<file path="src/rtl/pc_source_controller_if.sv">
// Fetch-side bundle between the PC-select controller and the pipeline datapath.
// The controller takes the slave view; the datapath, which supplies the mux output, takes the master view.
interface pc_source_controller_if #(
  parameter int ADDR_WIDTH = 32
);
  logic                  branch_taken;
  logic [ADDR_WIDTH-1:0] branch_target;
  logic                  mult_busy;
  logic                  hazard_stall;
  logic [ADDR_WIDTH-1:0] next_pc;
  logic [ADDR_WIDTH-1:0] pc;
  logic [ADDR_WIDTH-1:0] pc_plus_step;
  logic [ADDR_WIDTH-1:0] mux_target;
  logic                  pc_source;
  logic                  pc_write;
  logic                  if_id_flush;
  logic                  id_ex_flush;
  logic                  misalign;
  logic [15:0]           redirect_count;

  modport master (
    output branch_taken, branch_target, mult_busy, hazard_stall, next_pc,
    input  pc, pc_plus_step, mux_target, pc_source, pc_write,
           if_id_flush, id_ex_flush, misalign, redirect_count
  );

  modport slave (
    input  branch_taken, branch_target, mult_busy, hazard_stall, next_pc,
    output pc, pc_plus_step, mux_target, pc_source, pc_write,
           if_id_flush, id_ex_flush, misalign, redirect_count
  );
endinterface

</file>
<file path="src/rtl/pc_source_controller.sv">
// PC register plus mux-select sequencer that holds a taken branch across multiplier/load-use stalls.
// Latency: unstalled redirect lands on pc at the next edge; a stalled redirect fires in the first unstalled cycle.
module pc_source_controller #(
  parameter int                    ADDR_WIDTH   = 32,
  parameter logic [ADDR_WIDTH-1:0] RESET_VECTOR = '0,
  parameter int                    PC_STEP      = 4
) (
  input logic                   clk,
  input logic                   reset,
  pc_source_controller_if.slave bus
);

  localparam logic [ADDR_WIDTH-1:0] STEP = ADDR_WIDTH'(PC_STEP);

  typedef enum logic {RUN, PENDING} state_t;

  state_t                state, state_nxt;
  logic [ADDR_WIDTH-1:0] pc;
  logic [ADDR_WIDTH-1:0] pend_target;
  logic                  pend_misalign;
  logic                  misalign;
  logic [15:0]           redirect_count;

  logic                  stall;
  logic                  fire;
  logic                  fire_misalign;
  logic                  latch_pend;
  logic                  pc_source;
  logic                  flush;
  logic                  pc_write;
  logic [ADDR_WIDTH-1:0] mux_target;
  logic [ADDR_WIDTH-1:0] aligned_target;
  logic                  target_misaligned;

  assign stall             = bus.mult_busy | bus.hazard_stall;
  assign aligned_target    = {bus.branch_target[ADDR_WIDTH-1:2], 2'b00};
  assign target_misaligned = |bus.branch_target[1:0];

  always_comb begin
    state_nxt     = state;
    mux_target    = aligned_target;
    pc_source     = 1'b0;
    flush         = 1'b0;
    fire          = 1'b0;
    fire_misalign = 1'b0;
    latch_pend    = 1'b0;
    pc_write      = ~stall;

    case (state)
      RUN: begin
        if (bus.branch_taken && !stall) begin
          pc_source     = 1'b1;
          flush         = 1'b1;
          fire          = 1'b1;
          fire_misalign = target_misaligned;
        end else if (bus.branch_taken && stall) begin
          latch_pend = 1'b1;
          state_nxt  = PENDING;
        end
      end
      PENDING: begin
        // The older, stalled branch owns the redirect; anything arriving now is wrong-path.
        mux_target = pend_target;
        if (!stall) begin
          pc_source     = 1'b1;
          flush         = 1'b1;
          fire          = 1'b1;
          fire_misalign = pend_misalign;
          state_nxt     = RUN;
        end
      end
      default: state_nxt = RUN;
    endcase

    if (reset) begin
      pc_source  = 1'b0;
      flush      = 1'b0;
      pc_write   = 1'b0;
      fire       = 1'b0;
      latch_pend = 1'b0;
      state_nxt  = RUN;
    end
  end

  always_ff @(posedge clk) begin
    if (reset) begin
      state          <= RUN;
      pc             <= RESET_VECTOR;
      pend_target    <= '0;
      pend_misalign  <= 1'b0;
      misalign       <= 1'b0;
      redirect_count <= '0;
    end else begin
      state <= state_nxt;
      if (pc_write) pc <= bus.next_pc;
      if (latch_pend) begin
        pend_target   <= aligned_target;
        pend_misalign <= target_misaligned;
      end
      if (fire) begin
        if (fire_misalign) misalign <= 1'b1;
        if (redirect_count != 16'hFFFF) redirect_count <= redirect_count + 16'd1;
      end
    end
  end

  assign bus.pc             = pc;
  assign bus.pc_plus_step   = pc + STEP;
  assign bus.mux_target     = mux_target;
  assign bus.pc_source      = pc_source;
  assign bus.pc_write       = pc_write;
  assign bus.if_id_flush    = flush;
  assign bus.id_ex_flush    = flush;
  assign bus.misalign       = misalign;
  assign bus.redirect_count = redirect_count;

endmodule

</file>
<file path="src/flat_wrapper.sv">
// flat-port wrapper written by rule: the top's interface ports become plain ports
module pc_source_controller_flat 
#(
  parameter int                    ADDR_WIDTH   = 32,
  parameter logic [ADDR_WIDTH-1:0] RESET_VECTOR = '0,
  parameter int                    PC_STEP      = 4
)
  (clk, reset, bus_branch_taken, bus_branch_target, bus_mult_busy, bus_hazard_stall, bus_next_pc, bus_pc, bus_pc_plus_step, bus_mux_target, bus_pc_source, bus_pc_write, bus_if_id_flush, bus_id_ex_flush, bus_misalign, bus_redirect_count);
  pc_source_controller_if #(.ADDR_WIDTH(ADDR_WIDTH)) bus_i ();
  input logic clk;
  input logic reset;
  input wire logic [$bits(bus_i.branch_taken)-1:0] bus_branch_taken;
  input wire logic [$bits(bus_i.branch_target)-1:0] bus_branch_target;
  input wire logic [$bits(bus_i.mult_busy)-1:0] bus_mult_busy;
  input wire logic [$bits(bus_i.hazard_stall)-1:0] bus_hazard_stall;
  input wire logic [$bits(bus_i.next_pc)-1:0] bus_next_pc;
  output wire logic [$bits(bus_i.pc)-1:0] bus_pc;
  output wire logic [$bits(bus_i.pc_plus_step)-1:0] bus_pc_plus_step;
  output wire logic [$bits(bus_i.mux_target)-1:0] bus_mux_target;
  output wire logic [$bits(bus_i.pc_source)-1:0] bus_pc_source;
  output wire logic [$bits(bus_i.pc_write)-1:0] bus_pc_write;
  output wire logic [$bits(bus_i.if_id_flush)-1:0] bus_if_id_flush;
  output wire logic [$bits(bus_i.id_ex_flush)-1:0] bus_id_ex_flush;
  output wire logic [$bits(bus_i.misalign)-1:0] bus_misalign;
  output wire logic [$bits(bus_i.redirect_count)-1:0] bus_redirect_count;
  assign bus_i.branch_taken = bus_branch_taken;
  assign bus_i.branch_target = bus_branch_target;
  assign bus_i.mult_busy = bus_mult_busy;
  assign bus_i.hazard_stall = bus_hazard_stall;
  assign bus_i.next_pc = bus_next_pc;
  assign bus_pc = bus_i.pc;
  assign bus_pc_plus_step = bus_i.pc_plus_step;
  assign bus_mux_target = bus_i.mux_target;
  assign bus_pc_source = bus_i.pc_source;
  assign bus_pc_write = bus_i.pc_write;
  assign bus_if_id_flush = bus_i.if_id_flush;
  assign bus_id_ex_flush = bus_i.id_ex_flush;
  assign bus_misalign = bus_i.misalign;
  assign bus_redirect_count = bus_i.redirect_count;
  pc_source_controller #(.ADDR_WIDTH(ADDR_WIDTH), .RESET_VECTOR(RESET_VECTOR), .PC_STEP(PC_STEP)) u_core (.clk(clk), .reset(reset), .bus(bus_i));
endmodule
</file>
<file path="config.mk">
export PLATFORM = asap7
export DESIGN_NAME = pc_source_controller_flat
export DESIGN_NICKNAME = d
export VERILOG_FILES = /design/src/rtl/pc_source_controller_if.sv /design/src/rtl/pc_source_controller.sv /design/src/flat_wrapper.sv
export SDC_FILE = /design/constraint.sdc
export NUM_CORES = 1
export LEC_CHECK = 0
export BUFFER_PORTS_ARGS = -buffer_cell BUFx2_ASAP7_75t_R
export CAP_MARGIN = 20
export CORE_MARGIN = 1
export CORE_UTILIZATION = 30
export CORNER = TC
export DETAILED_ROUTE_END_ITERATION = 10
export SYNTH_ARGS = -nofsm -noshare
export SYNTH_HDL_FRONTEND = slang
export SYNTH_SLANG_ARGS = --single-unit
</file>
<file path="constraint.sdc">
# times in ps, capacitances in fF
create_clock -name clk -period 985 [get_ports clk]
set_clock_uncertainty 15 [all_clocks]
set_input_delay 295.5 -clock clk [delete_from_list [all_inputs] [get_ports clk]]
set_output_delay 295.5 -clock clk [all_outputs]
set_load 5 [all_outputs]
</file>
# [After elaboration in Yosys (flattened, before gate mapping)]
# Cells that the tools add are included.
[word_totals] reg_bits=81 input_bits=69 out_inout_bits=117 word_cells=33
[op_classes] addsub=2 n_eq_ne=1 n_mux=15 bitwise_logic=3 n_reduce_logical=6
[ops] cell="32-bit by 3-bit adder with 32-bit output, second input constant" count=1
[ops] cell="32-bit two-way mux" count=1
[ops] cell="16-bit by 1-bit adder with 16-bit output, second input constant" count=1
[ops] cell="16-bit inequality test, second input constant" count=1
[ops] cell="1-bit two-way mux" count=11
[ops] cell="1-bit one-hot mux with 2 select lines" count=3
[ops] cell="2-bit AND reduction" count=2
[ops] cell="1-bit logical AND" count=2
[ops] cell="1-bit inverter" count=2
[ops] cell="2-bit OR reduction" count=1
[ops] cell="1-bit logical NOT" count=1
[ops] cell="1-bit bitwise OR" count=1

# [Longest topological paths before layout]
[depth] ltp_word=7 depth_mapped=8 depth_no_buf=6

# [Worst setup path after synthesis]
# No wires, ideal clock.
[synth_path] path_type="input-to-output" startpoint="input reset" endpoint="output bus_if_id_flush" arrival_time_ps=457.9 t_required_ps=674.5 slack_ps=216.6 path_stages=5 cell_sequence="BUFx3 -> OR3x1 -> AO21x1 -> INVx2 -> BUFx2"
[synth_between] elab_chain_cells=1
[synth_lines] element="start: declaration" line="flat_wrapper.sv:11" text="input logic reset;"
[synth_lines] element="1-bit two-way mux" line="pc_source_controller.sv:75" text="if (reset) begin"
[synth_lines] element="end: declaration" line="flat_wrapper.sv:22" text="output wire logic [$bits(bus_i.if_id_flush)-1:0] bus_if_id_flush;"
# Every way passes these cells.

# [Final worst setup path]
[layout_path] startpoint="input bus_hazard_stall" endpoint="output bus_pc_write"
[layout_between] elab_chain_cells=3
[layout_lines] element="start: declaration" line="flat_wrapper.sv:15" text="input wire logic [$bits(bus_i.hazard_stall)-1:0] bus_hazard_stall;"
[layout_lines] element="1-bit bitwise OR" line="pc_source_controller.sv:35" text="assign stall = bus.mult_busy | bus.hazard_stall;"
[layout_lines] element="1-bit inverter" line="pc_source_controller.sv:47" text="pc_write = ~stall;"
[layout_lines] element="1-bit two-way mux" line="pc_source_controller.sv:75"
[layout_lines] element="end: declaration" line="flat_wrapper.sv:21" text="output wire logic [$bits(bus_i.pc_write)-1:0] bus_pc_write;"
# Every way passes these cells.

==> impl_metrics.py <==
metrics = {
    "timing": {
        "period_needed_ps": 762,
        "final_max_slew_viol_count": 0,
        "worst_pin_slew_ps": 262,
        "hold_viol_final": 0,
        "finalSetupViolCount": 0,
        "final.setup.worst_slack_ps": 223,
        "slew_headroom_pct": 18.1,
        "setup_tns_ps": 0,
        "rsz0062_at_grt": "no",
        "max_freq_mhz": 1310,
        "fin_crit_sh_pct": 77.3,
    },
    "cts": {
        "cts_resized": 0,
        "clkSinkCount": 81,
        "insertion_delay_ps": 64,
        "cts_tree": "done",
        "cts_buffers": 9,
        "htreeDepth": 3,
        "cts_hold_buffers": 0,
        "clockRootBuffer": "BUFx4",
        "cts.path.max_buffers": 2,
        "cts.clk_slew.worst_paths_ps": 24,
        "cts_setup_buffers": 0,
    },
    "worst_hold_path": {
        "whs_path_depth": 1,
        "worst_hold_startpoint": "u_core.bus.redirect_count[15]",
        "holdPathEnd": "u_core.bus.redirect_count[15]",
        "hold_path.class": "flop to flop",
    },
    "critical_path": {
        "cp.arrival_ps": 451,
        "rr_endpoint": "u_core.bus.redirect_count[12]",
        "crit_fanout": 34,
        "cp_slowest_cell": "BUFx2",
        "cp.required_ps": 675,
        "cp-end-kind": "primary output",
        "reg2reg_from": "u_core.bus.redirect_count[1]",
        "critPathBufInv": 4,
        "cp-startpoint": "bus_hazard_stall",
        "critical_path.top_delay_family": "buffers and inverters",
        "max_stage_delay_ps": 42,
        "crit_chain": "BUFx2, OR3x1, INVx1, BUFx3, BUFx2",
        "crit_top_cell": "BUFx2",
        "crit_type": "input pin to primary output",
        "start_kind": "input pin",
        "ff2ff_setup_slack_ps": 649,
        "reg2reg_depth": 5,
    },
    "power": {
        "power_w": 0.000232,
        "p_leak_nw": 70.0,
        "power_density_mw_per_mm2": 3040,
        "peakVddDrop_v": 0.00104,
    },
    "synthesis": {
        "synth_area_leaders": "DFFHQNx1 39%, OA21x2 12%, OAI21x1 7.8%",
        "synth_fa_ha_area_share_pct": 0,
        "yosysSeqAreaShare_pct": 39.2,
        "synthXorXnorAreaFrac_pct": 6.25,
        "yosys_warnings": 1,
        "async_reset_ff_share_pct": 0,
        "synth_compound_area_share_pct": 29.7,
        "ys_ff_latch": 81,
        "ys.flop_type": "DFFHQNx1",
        "yosys.area.top_type": "DFFHQNx1",
        "synth-simple-area-share_pct": 16.4,
        "syn_avg_cell_area_um2": 0.131,
        "synth_comb_area_leader": "compound AO/OA/AOI/OAI gates",
        "yosysTopAreaCellShare_pct": 39.2,
        "synthCells": 458,
        "synth_cell_types": 33,
        "synth.cell_area_um2": 60.2,
    },
    "die": {
        "start_util_pct": 30.4,
        "fp-row-count": 52,
        "core_um2": 198,
        "die_y_um": 16.2,
        "ios": 186,
        "dieWidth_um": 16.2,
        "die_area_um2": 261,
    },
    "grt": {
        "grt_pass1_vias": 4277,
        "m3_usage_pct": 10.4,
        "busiest_layer": "M2",
        "grt-ovfl-total": 0,
        "grt_util_m4_pct": 3.48,
        "grtUsageTotal_pct": 6.40,
        "grtUsagem2_pct": 15.9,
        "grt_pass1_wl_um": 2190,
        "grt_max_degree": 62,
    },
    "routing": {
        "vias": 4669,
        "vias_per_cell": 6.38,
        "totalWireLength_um": 1420,
        "drt-pass1-iter-count": 3,
        "drt_iter0_drc": 59,
        "remaining_drc_errors": 0,
        "ant_nets": 0,
        "routedWlPerCell_um": 1.95,
    },
    "status": {
        "status": "complete, no violations",
    },
    "final_layout": {
        "layout_common_cells": "183 x BUFx2, 81 x DFFHQNx1, 69 x OA21x2",
        "finalNonFillerCells": 732,
        "final_common_cell": "BUFx2",
        "area_growth_pct": 26.9,
        "fin_nets": 692,
        "insertedDiodeCount": 0,
        "drive_gt1_share_pct": 51.6,
    },
    "place": {
        "dp.cells": 716,
        "place_ws_ps": 221,
        "gp_congestion": 0.585,
        "port_buffers": 183,
        "hpwlAfterDp_um": 1120,
    },
    "run": {
        "maxCapViolCount": 0,
    },
}
==> state kept, by name, indices dropped and copies added, names as in the netlist <==
name                       count
u_core.pend_misalign           1
u_core.state                   1
u_core.bus.pc                 32
u_core.pend_target            30
u_core.bus.misalign            1
u_core.bus.redirect_count     16
==> synthesized netlist by cell type (2+ instances only) <==
master    number
AND2x2        16
AND3x1         5
AO21x1         4
AO22x1        32
AOI21x1        4
BUFx2         30
BUFx3          2
DFFHQNx1      81
INVx1         56
NAND2x1       32
NOR2x1         8
OA211x2        6
OA21x2        69
OAI21x1       40
OR2x2          5
OR3x1         18
OR4x1         10
OR4x2          3
OR5x1          3
XNOR2x1        5
XNOR2x2       17
==> layout make-up <==
type | instances | area, um2
Clock inverter | 3 | 0.219
Fill cell | 951 | 122
Sequential cell | 81 | 23.6
Clock buffer | 13 | 1.71
Tie cell | 2 | 0.0875
Inverter | 57 | 2.52
Multi-Input combinational cell | 286 | 31.5
Tap cell | 104 | 3.03
Timing Repair Buffer | 186 | 13.7
==> through the flow <==
step                area (um2)  utilization [%]  hold slack, ps
detailed placement        74.4             37.6            44.9
global route              76.4             38.6            46.8
CTS                       76.4             38.6            44.7
floorplan                 60.2                -            39.4
finish                    76.4             38.6            43.4
global placement          74.4             37.6            46.2
==> cells by family (layout without fill, tap and decap cells) <==
logic type             Yosys count  after routing
XOR/XNOR                        23             23
flip-flops                      81             81
AO/OA/AOI/OAI                  158            158
AND/OR/NAND/NOR                105            105
buffers and inverters           90            259
other                            1              2
==> per-layer routing <==
layer	part of all wire, %	routed length, um	up-vias
M7	0	0	-
M6	0	0	0
M2	45	637	2418
M1	-	-	1870
M4	12	177	66
M5	3.6	51	0
M3	39	558	315
==> worst reg2reg max path, stage by stage, from the launching register on <==
cell and delay (ps):
DFFHQNx1 71, OR5x1 58, OR3x1 59, OR5x1 67, XNOR2x2 35, AND2x2 19
==> how the worst max path moves through the flow <==
stage                                        end  slack, ps  depth (start not counted)
after global routing             bus_if_id_flush        218                          5
after global placement              bus_pc_write        225                          5
after floorplan                  bus_if_id_flush        217                          5
final                               bus_pc_write        223                          5
after CTS                        bus_if_id_flush        225                          5
after detailed placement  u_core.pend_target[20]        221                          7
==> power breakdown <==
group	switching [W]	internal, W
Sequential	0.00000565	0.000104
Clock	0.0000338	0.0000333
Combinational	0.0000307	0.0000241
Note: power is estimated with default switching activity, not from simulation.
